--- src/rtl/counter_read_latch_if.sv ---
// Read-side bus of one 8254 counter.
// master: control-word decoder, counter element and read qualifier (drive the inputs).
// slave : counter_read_latch (returns DataOut / DataValid).
//   RD             one-cycle read strobe, already chip/counter qualified
//   CounterLatch   count latch command pulse
//   StatusLatch    status latch command pulse
//   ChgControlWord new control word pulse, ControlWord = {RW[1:0], M[2:0], BCD}
//   CountValue     live counter element value
//   OutPin         current OUT level
//   NullCount      null-count flag
//   DataOut        registered read byte
//   DataValid      one-cycle pulse qualifying DataOut
interface counter_read_latch_if #(
  parameter int unsigned CNT_W = 16
);
  logic             RD;
  logic             CounterLatch;
  logic             StatusLatch;
  logic             ChgControlWord;
  logic [5:0]       ControlWord;
  logic [CNT_W-1:0] CountValue;
  logic             OutPin;
  logic             NullCount;
  logic [7:0]       DataOut;
  logic             DataValid;

  modport master (
    output RD, CounterLatch, StatusLatch, ChgControlWord, ControlWord,
    output CountValue, OutPin, NullCount,
    input  DataOut, DataValid
  );

  modport slave (
    input  RD, CounterLatch, StatusLatch, ChgControlWord, ControlWord,
    input  CountValue, OutPin, NullCount,
    output DataOut, DataValid
  );
endinterface

--- src/rtl/counter_read_latch.sv ---
// Per-counter read path of an 8254: holds the count output latch and the status latch and
// sequences byte reads onto the data bus according to the programmed RW mode.
// Ports:
//   CLK    system clock, rising edge
//   RST_N  asynchronous active-low reset
//   bus    counter_read_latch_if.slave (commands, live count/status in; read byte out)
module counter_read_latch #(
  parameter int unsigned CNT_W = 16
) (
  input  logic                  CLK,
  input  logic                  RST_N,
  counter_read_latch_if.slave   bus
);

  typedef enum logic [0:0] {PtrLsb, PtrMsb} byte_ptr_e;

  logic [1:0]       rw_mode_q, rw_mode_d;
  logic [3:0]       mode_bcd_q, mode_bcd_d;
  byte_ptr_e        byte_ptr_q, byte_ptr_d;
  logic [CNT_W-1:0] ol_q, ol_d;
  logic             count_latched_q, count_latched_d;
  logic [7:0]       status_byte_q, status_byte_d;
  logic             status_latched_q, status_latched_d;
  logic [7:0]       data_out_q, data_out_d;
  logic             data_valid_q, data_valid_d;
  logic [CNT_W-1:0] src;

  always_comb begin
    rw_mode_d        = rw_mode_q;
    mode_bcd_d       = mode_bcd_q;
    byte_ptr_d       = byte_ptr_q;
    ol_d             = ol_q;
    count_latched_d  = count_latched_q;
    status_byte_d    = status_byte_q;
    status_latched_d = status_latched_q;
    data_out_d       = data_out_q;
    data_valid_d     = 1'b0;
    src              = count_latched_q ? ol_q : bus.CountValue;

    if (bus.ChgControlWord) begin
      // Reprogramming wins over any read or latch arriving in the same cycle.
      rw_mode_d        = bus.ControlWord[5:4];
      mode_bcd_d       = bus.ControlWord[3:0];
      count_latched_d  = 1'b0;
      status_latched_d = 1'b0;
      byte_ptr_d       = PtrLsb;
    end else begin
      // Read is evaluated first on pre-cycle state; latch commands below then judge
      // against the pre-cycle flags, so a latch held coming in is never re-armed here.
      if (bus.RD) begin
        data_valid_d = 1'b1;
        if (rw_mode_q == 2'b00) begin
          data_out_d = 8'h00;
        end else if (status_latched_q) begin
          data_out_d       = status_byte_q;
          status_latched_d = 1'b0;
        end else begin
          case (rw_mode_q)
            2'b01: begin
              data_out_d      = src[7:0];
              count_latched_d = 1'b0;
            end
            2'b10: begin
              data_out_d      = src[CNT_W-1 -: 8];
              count_latched_d = 1'b0;
            end
            default: begin
              if (byte_ptr_q == PtrMsb) begin
                data_out_d      = src[CNT_W-1 -: 8];
                byte_ptr_d      = PtrLsb;
                count_latched_d = 1'b0;
              end else begin
                data_out_d = src[7:0];
                byte_ptr_d = PtrMsb;
              end
            end
          endcase
        end
      end

      if (bus.CounterLatch && !count_latched_q) begin
        ol_d            = bus.CountValue;
        count_latched_d = 1'b1;
      end

      if (bus.StatusLatch && !status_latched_q) begin
        status_byte_d    = {bus.OutPin, bus.NullCount, rw_mode_q, mode_bcd_q};
        status_latched_d = 1'b1;
      end
    end
  end

  always_ff @(posedge CLK or negedge RST_N) begin
    if (!RST_N) begin
      rw_mode_q        <= 2'b11;
      mode_bcd_q       <= 4'b0000;
      byte_ptr_q       <= PtrLsb;
      ol_q             <= '0;
      count_latched_q  <= 1'b0;
      status_byte_q    <= 8'h00;
      status_latched_q <= 1'b0;
      data_out_q       <= 8'h00;
      data_valid_q     <= 1'b0;
    end else begin
      rw_mode_q        <= rw_mode_d;
      mode_bcd_q       <= mode_bcd_d;
      byte_ptr_q       <= byte_ptr_d;
      ol_q             <= ol_d;
      count_latched_q  <= count_latched_d;
      status_byte_q    <= status_byte_d;
      status_latched_q <= status_latched_d;
      data_out_q       <= data_out_d;
      data_valid_q     <= data_valid_d;
    end
  end

  assign bus.DataOut   = data_out_q;
  assign bus.DataValid = data_valid_q;

endmodule
--- src/flat_wrapper.sv ---
// flat-port wrapper written by rule: the top's interface ports become plain ports
module counter_read_latch_flat 
#(
  parameter int unsigned CNT_W = 16
)
  (CLK, RST_N, bus_RD, bus_CounterLatch, bus_StatusLatch, bus_ChgControlWord, bus_ControlWord, bus_CountValue, bus_OutPin, bus_NullCount, bus_DataOut, bus_DataValid);
  counter_read_latch_if #(.CNT_W(CNT_W)) bus_i ();
  input  logic CLK;
  input  logic RST_N;
  input wire logic [$bits(bus_i.RD)-1:0] bus_RD;
  input wire logic [$bits(bus_i.CounterLatch)-1:0] bus_CounterLatch;
  input wire logic [$bits(bus_i.StatusLatch)-1:0] bus_StatusLatch;
  input wire logic [$bits(bus_i.ChgControlWord)-1:0] bus_ChgControlWord;
  input wire logic [$bits(bus_i.ControlWord)-1:0] bus_ControlWord;
  input wire logic [$bits(bus_i.CountValue)-1:0] bus_CountValue;
  input wire logic [$bits(bus_i.OutPin)-1:0] bus_OutPin;
  input wire logic [$bits(bus_i.NullCount)-1:0] bus_NullCount;
  output wire logic [$bits(bus_i.DataOut)-1:0] bus_DataOut;
  output wire logic [$bits(bus_i.DataValid)-1:0] bus_DataValid;
  assign bus_i.RD = bus_RD;
  assign bus_i.CounterLatch = bus_CounterLatch;
  assign bus_i.StatusLatch = bus_StatusLatch;
  assign bus_i.ChgControlWord = bus_ChgControlWord;
  assign bus_i.ControlWord = bus_ControlWord;
  assign bus_i.CountValue = bus_CountValue;
  assign bus_i.OutPin = bus_OutPin;
  assign bus_i.NullCount = bus_NullCount;
  assign bus_DataOut = bus_i.DataOut;
  assign bus_DataValid = bus_i.DataValid;
  counter_read_latch #(.CNT_W(CNT_W)) u_core (.CLK(CLK), .RST_N(RST_N), .bus(bus_i));
endmodule
--- config.mk ---
export PLATFORM = asap7
export DESIGN_NAME = counter_read_latch_flat
export DESIGN_NICKNAME = d
export VERILOG_FILES = /design/src/rtl/counter_read_latch_if.sv /design/src/rtl/counter_read_latch.sv /design/src/flat_wrapper.sv
export SDC_FILE = /design/constraint.sdc
export NUM_CORES = 1
export LEC_CHECK = 0
export BUFFER_PORTS_ARGS = -buffer_cell BUFx2_ASAP7_75t_R
export CORE_ASPECT_RATIO = 0.75
export CORE_UTILIZATION = 40
export CORNER = TC
export CTS_BUF_LIST = BUFx8_ASAP7_75t_R
export DETAILED_ROUTE_END_ITERATION = 10
export PLACE_DENSITY_LB_ADDON = 0.3
export RECOVER_POWER = 25
export SETUP_SLACK_MARGIN = 10.0
export SLEW_MARGIN = 15
export SYNTH_ARGS = -nofsm -noshare
export SYNTH_HDL_FRONTEND = slang
export SYNTH_SLANG_ARGS = --single-unit
export TNS_END_PERCENT = 5
--- constraint.sdc ---
# times in ps, capacitances in fF
create_clock -name CLK -period 295 [get_ports CLK]
set_input_delay 59 -clock CLK [delete_from_list [all_inputs] [get_ports CLK]]
set_output_delay 59 -clock CLK [all_outputs]
set_load 2 [all_outputs]
==> results.ini, run 1 <==
[synth]
ys.flop_type=DFFASRHQNx1
synth_seq_area_share_pct=50.4
synth_area_per_cell_sq_um=0.153
async_reset_ff_share_pct=100
yosysTopAreaCell=DFFASRHQNx1
synth_cells=206
synth_cell_types=25
yosysTopAreaCellShare_pct=50.4
netlist_area_sq_um=31.6
synthTopCellsByArea=DFFASRHQNx1, AO21x1, NOR2x1
ys_ff_latch=42
yosysWarningCount=1
synthTopCellsByCount=DFFASRHQNx1, AO21x1, NOR2x1
synth.most_common_cell=DFFASRHQNx1

[clock_network]
cts_hold_buf=0
clock_tree.buffer_depth=2
cts-root-buf=BUFx8
cts_tree=done
cts_max_level=2
cts_buffers=5
cts_resized=0
cts.sinks=42
clk_latency_ps=49
cts_setup_buffers=0
clk_transition_reported_paths_ps=17

[sta]
final.setup_skew_ps=2.54
period_needed_ps=250
max_freq_ghz=4.00
finalSetupViolations=0
tightest_slew_ps=126
hold_violations=0
slew_headroom_pct=60.7
rsz0062_at_grt=false
fin_crit_sh_pct=84.7
slew_viol_final=0
finalSetupTns_ps=0
holdWs_ps=13.0

[global_routing]
m2_usage_pct=15.0
grt_usage_pct=6.15
busiest_layer=M2
grt_overflow=0
grt_pass1_wl_microns=954
grt_util_m3_pct=10.9
grtUsagem4_pct=2.15
grt_pass1_vias=1975
grt_max_degree=34

[hold_path]
min_path_type=in2async

[finish]
drive_gt1_share_pct=28.5
diodes=0
fill_cells=420
area.sequential_sq_um=15.9
area_delta_synth_final_pct=19.2
multi_input_area_sq_um=13.3
final_net_count=313

[die]
die_w_microns=12.3
rows=28
core_region_area_sq_um=77.2
fp.dieH_microns=9.70
die-area_sq_um=119
boundaryPins=39
start_util_pct=41.0

[setup_path]
path_max_fanout=8
critical_path_class=reg2reg
crit_required_ps=325
worstPathArrival_ps=280
end_kind=flop
start_kind=flop

[power_and_ir_drop]
p_leak_nw=22.7
powerDensity_nw_per_um2=11700
vdd.ir_drop.worst_mv=3.79

[run]
maxCapViolCount=0

[detailed_routing]
first_iter_violations=100
routedWlPerCell_microns=1.69
totalWireLength_microns=573
drtPass1Iterations=4
drc=0
ant_nets=0
num_vias=2093
routed_via_density=6.16

[place]
port_buffers=38
place_congestion=0.518
hpwl_microns=431

[run_status]
status=completed

## per-layer routing
metal	vias up	routed length, microns
M7	-	0
M4	24	41
M3	83	265
M5	0	24
M6	0	0
M1	802	-
M2	1184	241
## critical path, stage by stage, from the launching register on
cell and delay [ps]:
DFFASRHQNx1 85, NAND2x1 25, AND4x1 78, OAI21x1 25, OAI21x1 16
## flip-flops by register name (all words and copies together) (netlist names)
register and cells:
u_core.status_byte_q 8, u_core.mode_bcd_q 4, u_core.status_latched_q 1, u_core.bus.DataValid 1, u_core.ol_q 16, u_core.count_latched_q 1
u_core.bus.DataOut 8, u_core.byte_ptr_q 1, u_core.rw_mode_q 2
## cell type report
| cell class | instances | area share, % |
|---|---|---|
| multi-input combinational | 134 | 35.3 |
| clock buffer | 5 | 2.32 |
| timing repair buffer | 42 | 8.40 |
| tap | 56 | 4.33 |
| inverter | 16 | 1.97 |
| tie | 42 | 4.88 |
| sequential | 42 | 42.3 |
| clock inverter | 3 | 0.542 |
## power breakdown
part	switching [mW]	internal, mW	total [mW]	leakage [nW]
combinational	0.0608	0.0590	0.120	14.1
clock	0.0589	0.0615	0.120	1.40
sequential	0.0240	0.177	0.201	7.21
total	0.144	0.298	0.442	22.7
## layout by cell type (no fill, tap or decap), types with 2 or more instances in the layout
cell / synthesis / final
AND2x2: 8 / 8
AND3x1: 2 / 2
AND4x1: 2 / 2
AO21x1: 31 / 31
AOI21x1: 5 / 5
BUFx2: 4 / 39
BUFx3: 4 / 2
BUFx8: 0 / 5
DFFASRHQNx1: 42 / 42
INVx1: 14 / 15
INVx3: 1 / 2
NAND2x1: 11 / 11
NOR2x1: 31 / 31
OA211x2: 9 / 9
OA21x2: 2 / 2
OA22x2: 8 / 8
OAI21x1: 17 / 17
OR3x1: 3 / 3
OR4x1: 2 / 2
TIEHIx1: 1 / 42
## worst paths after layout
kind                                              start                      end  slack (ps)  cells after the start
min in group CLK                     bus_ControlWord[2]     u_core.mode_bcd_q[2]          29                      2
worst min-delay path                              RST_N     u_core.mode_bcd_q[2]          13                      1
worst min register to register  u_core.status_byte_q[3]  u_core.status_byte_q[3]          57                      1
worst max-delay path                u_core.rw_mode_q[1]    u_core.bus.DataOut[6]          45                      4
max in group asynchronous                         RST_N           u_core.ol_q[0]         178                      2
worst max register to register      u_core.rw_mode_q[1]    u_core.bus.DataOut[6]          45                      4
## logic make-up (layout without fill, tap and decap cells)
group / Yosys count / after routing / share of synthesized area, %
AOI/OAI and AO/OA: 72 / 72 / 24.4
xor gates and xnor gates: 1 / 1 / 0.507
adders and majority gates: 1 / 1 / 0.415
buffers and inverters: 29 / 66 / 7.43
DFF: 42 / 42 / 50.4
other: 1 / 42 / 0.138
and+or+nand+nor: 60 / 60 / 16.8
## metrics by stage
step                utilization (%)  setup WS (ps)  std cells  power [mW]  area (sq um)
floorplan                         -           72.5        247       0.302          33.4
global placement               47.5           48.1        332       0.324          36.7
detailed placement             47.5           43.3        332       0.326          36.7
CTS                            48.9           45.1        340       0.445          37.7
global route                   48.8           30.7        340       0.457          37.7
finish                         48.8           45.0        340       0.442          37.7
(Power assumes the default switching activity.)
==> inputs of run 2 (changes only) <==
Clock period 295 ps to 240 ps, I/O delays scaled along.
==> results.ini, run 2 (synthesis gave the netlist of run 1 again) <==
[clock_network]
clk_latency_ps=49
cts_tree=done
cts-root-buf=BUFx8
cts_max_level=2
clk_transition_reported_paths_ps=18
cts_buffers=5
clock_tree.buffer_depth=2
cts.sinks=42

[finish]
area_delta_synth_final_pct=22.2
largest_reg_flops=16
largest_register=u_core.ol_q
finalNonFillerCells=348
diodes=0
mostFrequentLayoutCells=DFFASRHQNx1, TIEHIx1, BUFx2
drive_gt1_share_pct=31.2
fill_cells=410
final_net_count=321

[setup_path]
worstPathArrival_ps=256
start_kind=flop
path_max_fanout=13
crit_required_ps=271
end_kind=flop
critical_path_class=reg2reg

[global_routing]
grt_pass1_wl_microns=927
grt_overflow=0
grt_usage_pct=6.03
grt_pass1_vias=2029
grt_max_degree=34

[sta]
max_freq_ghz=4.44
slew_viol_final=0
tightest_slew_ps=123
fin_crit_sh_pct=93.8
slew_headroom_pct=61.5
finalSetupViolations=0
holdWs_ps=12.6
rsz0062_at_grt=true
final.setup_skew_ps=2.94
hold_violations=0
finalSetupTns_ps=0
setup_slack_ps=15.0
period_needed_ps=225

[detailed_routing]
drc=0
wl_m4_microns=50
num_vias=2133
wl_m3_microns=258
totalWireLength_microns=575
route.top_layer_used=M5
drt-m2-wl_microns=237
routed_via_density=6.13
first_iter_violations=100
ant_nets=0
routedWlPerCell_microns=1.65
drtPass1Iterations=3

[die]
rows=28
core_region_area_sq_um=77.2
die_w_microns=12.3
die-area_sq_um=119
boundaryPins=39
fp.dieH_microns=9.70
start_util_pct=41.0

[power_and_ir_drop]
vdd.ir_drop.worst_mv=4.77
p_leak_nw=24.1
p_sw_share_pct=33.0
power.switching_mw=0.183
comb_power_share_pct=27.9
intPower_mw=0.373
powerDensity_nw_per_um2=14400
seqPwrFrac_pct=44.2
power_frac_clock_pct=27.9

[place]
hpwl_microns=424
placed_cells_incl_taps=336
place_congestion=0.508
preCtsSetupSlack_ps=3.49
port_buffers=38

[hold_path]
min_path_type=in2async

[run_status]
status=completed

[run]
maxCapViolCount=0

==> run 2: critical path: stages, from the launching register on <==
cell	delay, ps
DFFASRHQNx1	66
BUFx3	26
INVx3	8
MAJx2	43
BUFx3	34
OAI21x1	13
OAI21x1	14
==> run 2: routing by layer <==
layer,global-route usage (%),vias to the layer above
M1,-,818
M2,14.7,1175
M3,10.7,112
M4,2.15,28
M5,2.26,0
M6,0,0
M7,0,-
==> run 2: cell type report <==
class / count / area [sq um] / area share [%]
Sequential cell: 42 / 15.9 / 41.2
Multi-Input combinational cell: 134 / 13.3 / 34.5
Timing Repair Buffer: 50 / 4.05 / 10.5
Tie cell: 42 / 1.84 / 4.76
Tap cell: 56 / 1.63 / 4.23
Clock buffer: 5 / 0.875 / 2.27
Inverter: 16 / 0.744 / 1.93
Clock inverter: 3 / 0.248 / 0.642
==> run 2: repair_timing <==
action | CTS | global route
gates resized for setup | 0 | 1
setup endpoints to repair | 8 | 4
setup buffers | 4 | 0
hold buffers | 0 | 0
==> run 2: through the flow <==
stage	total power, mW	util [%]	cell area [sq um]
3_5_place_dp	0.403	48.1	37.1
6_report	0.556	50.1	38.6
3_3_place_gp	0.401	48.1	37.1
5_1_grt	0.574	50.1	38.6
2_1_floorplan	0.371	-	33.4
4_1_cts	0.558	50.0	38.6
==> run 2: final timing paths <==
| check | start | to | slack, ps | depth (start not counted) |
|---|---|---|---|---|
| worst max-delay path | u_core.rw_mode_q[0] | u_core.bus.DataOut[3] | 15 | 6 |
| worst min-delay path | RST_N | u_core.mode_bcd_q[2] | 13 | 1 |
| worst max register to register | u_core.rw_mode_q[0] | u_core.bus.DataOut[3] | 15 | 6 |
| worst min register to register | u_core.status_byte_q[3] | u_core.status_byte_q[3] | 58 | 1 |
| max in group asynchronous | RST_N | u_core.bus.DataOut[0] | 151 | 2 |
| min in group CLK | bus_ControlWord[2] | u_core.mode_bcd_q[2] | 17 | 2 |
==> run 2: power by group through the flow <==
stage	registers (mW)	logic, mW	clock network (mW)
2_1_floorplan	0.246	0.125	0
4_1_cts	0.246	0.156	0.156
3_3_place_gp	0.251	0.150	0
5_1_grt	0.248	0.163	0.163
6_report	0.246	0.155	0.155
3_5_place_dp	0.251	0.152	0
==> inputs of run 3 (changes only) <==
Settings changed: ABC_AREA set to 1.
==> results.ini, run 3 <==
[run_status]
status=completed

[synth]
yosysTopAreaCell=DFFASRHQNx1
synthTopCellsByArea=DFFASRHQNx1, AOI21x1, NOR2x1
synth_seq_area_share_pct=45.9
netlist_area_sq_um=34.7
ys.flop_type=DFFASRHQNx1
ys_ff_latch=42
synth.most_common_cell=DFFASRHQNx1
synthTopCellsByCount=DFFASRHQNx1, NOR2x1, AOI21x1
yosysTopAreaCellShare_pct=45.9
synth_area_per_cell_sq_um=0.144
synth_cell_types=22
async_reset_ff_share_pct=100
synth_cells=240
yosysWarningCount=1

[finish]
largest_reg_flops=16
fill_cells=477
area_delta_synth_final_pct=21.2
drive_gt1_share_pct=28.0
mostFrequentLayoutCells=DFFASRHQNx1, TIEHIx1, BUFx2
largest_register=u_core.ol_q
finalNonFillerCells=383
diodes=0
final_net_count=354

[setup_path]
slowest_delay_ps=69
cpLargestDelayFamily=flip-flops
path_common_cell=AOI21x1
crit_buf_inv=1
timing.critical_path.cells=BUFx10 -> NOR2x1 -> AOI21x1 -> AOI21x1 -> AOI21x1 -> OAI21x1
crit_required_ps=267
critical_path_class=reg2reg
end_kind=flop
worstPathArrival_ps=251
start_kind=flop
crit_slowest_cell=DFFASRHQNx1
path_max_fanout=32

[die]
die-area_sq_um=128
fp.dieH_microns=10.1
die_w_microns=12.8
boundaryPins=39
core_region_area_sq_um=83.7
start_util_pct=41.4
rows=29

[sta]
rsz0062_at_grt=false
tightest_slew_ps=105
final.setup_skew_ps=2.95
period_needed_ps=224
slew_viol_final=0
finalSetupViolations=0
hold_violations=0
finalSetupTns_ps=0
slew_headroom_pct=67.3
max_freq_ghz=4.47
fin_crit_sh_pct=93.2

[detailed_routing]
routedWlPerCell_microns=1.65
routed_via_density=6.07
drt-m2-wl_microns=271
route.top_layer_used=M5
wl_m4_microns=42
ant_nets=0
wl_m3_microns=295
drtPass1Iterations=2
totalWireLength_microns=633
first_iter_violations=77
num_vias=2323
drc=0

[clock_network]
clk_latency_ps=49
cts-root-buf=BUFx8
cts_buffers=5
cts.sinks=42
cts_max_level=2
clock_tree.buffer_depth=2
cts_tree=done
clk_transition_reported_paths_ps=16

[place]
port_buffers=38
placed_cells_incl_taps=374
place_congestion=0.501
hpwl_microns=488

[run]
maxCapViolCount=0

[hold_path]
min_path_type=in2async

[global_routing]
grt_max_degree=34
grt_pass1_vias=2229
grt_usage_pct=6.33
grt_pass1_wl_mm=1.04
grt_overflow=0

[power_and_ir_drop]
powerDensity_nw_per_um2=14900
vdd.ir_drop.worst_mv=5.02
p_leak_nw=27.1

## run 3: final timing paths
path | startpoint | cells past startpoint | to | slack (ps)
setup / recovery | u_core.count_latched_q | 6 | u_core.bus.DataOut[2] | 16
setup reg to reg | u_core.count_latched_q | 6 | u_core.bus.DataOut[2] | 16
min in group CLK | bus_ControlWord[2] | 2 | u_core.mode_bcd_q[2] | 18
hold / removal | RST_N | 1 | u_core.status_byte_q[6] | 11
hold reg to reg | u_core.bus.DataOut[5] | 2 | u_core.bus.DataOut[5] | 69
max in group asynchronous | RST_N | 2 | u_core.ol_q[11] | 143
## run 3: cells by family (layout without fill, tap and decap cells)
family,Yosys count,after routing,share of synthesized area [%]
adder cells (fa/ha/maj),1,1,0.378
buffers and inverters,37,81,8.07
other,1,42,0.126
AO/OA/AOI/OAI,90,90,27.8
flip-flops,42,42,45.9
XOR/XNOR,1,1,0.463
AND/OR/NAND/NOR,68,68,17.2
## run 3: worst reg2reg max path: cells and delay by family (launching register included)
kind	cells	stage delay (ps)
buf+inv	1	40
simple gates	1	37
compound gates	4	57
flops	1	69
## run 3: where the power goes
group	switching (mW)	internal, mW	total (mW)
combinational	0.105	0.0885	0.193
clock	0.0698	0.113	0.182
sequential	0.0294	0.223	0.252
## run 3: metal layers
layer  vias to the layer above  GRT usage, %
M1                         904             -
M2                        1292          15.4
M3                         105          12.0
M4                          22          1.91
M5                           0          1.68
M6                           0             0
M7                           -             0
## run 3: timing repair
action                                  in CTS  in global routing
setup buffers                                1                  0
hold buffers                                 0                  0
endpoints found under the setup margin       7                  2
gates resized for setup                      1                  2
## run 3: through the flow
stage                     util [%]  setup slack, ps  instance area, sq um  hold WS, ps  total power [mW]
after CTS                     50.2             20.2                  42.0         12.7             0.631
final                         50.2             16.4                  42.0         11.2             0.628
after global routing          50.2             12.0                  42.0         12.4             0.647
after floorplan                  -             14.7                  36.5         21.3             0.411
after detailed placement      48.3             7.45                  40.4         65.5             0.448
after global placement        48.3             12.2                  40.4         65.1             0.446
## run 3: area by class of cell
cell class	instances	area [sq um]	area share, %
flip-flops and latches	42	15.9	37.9
clock buffers	8	1.40	3.33
inverters	21	0.991	2.36
tie cells	42	1.84	4.37
repair buffers	52	4.21	10.0
multi-input cells	160	16.0	38.0
well taps	58	1.69	4.02
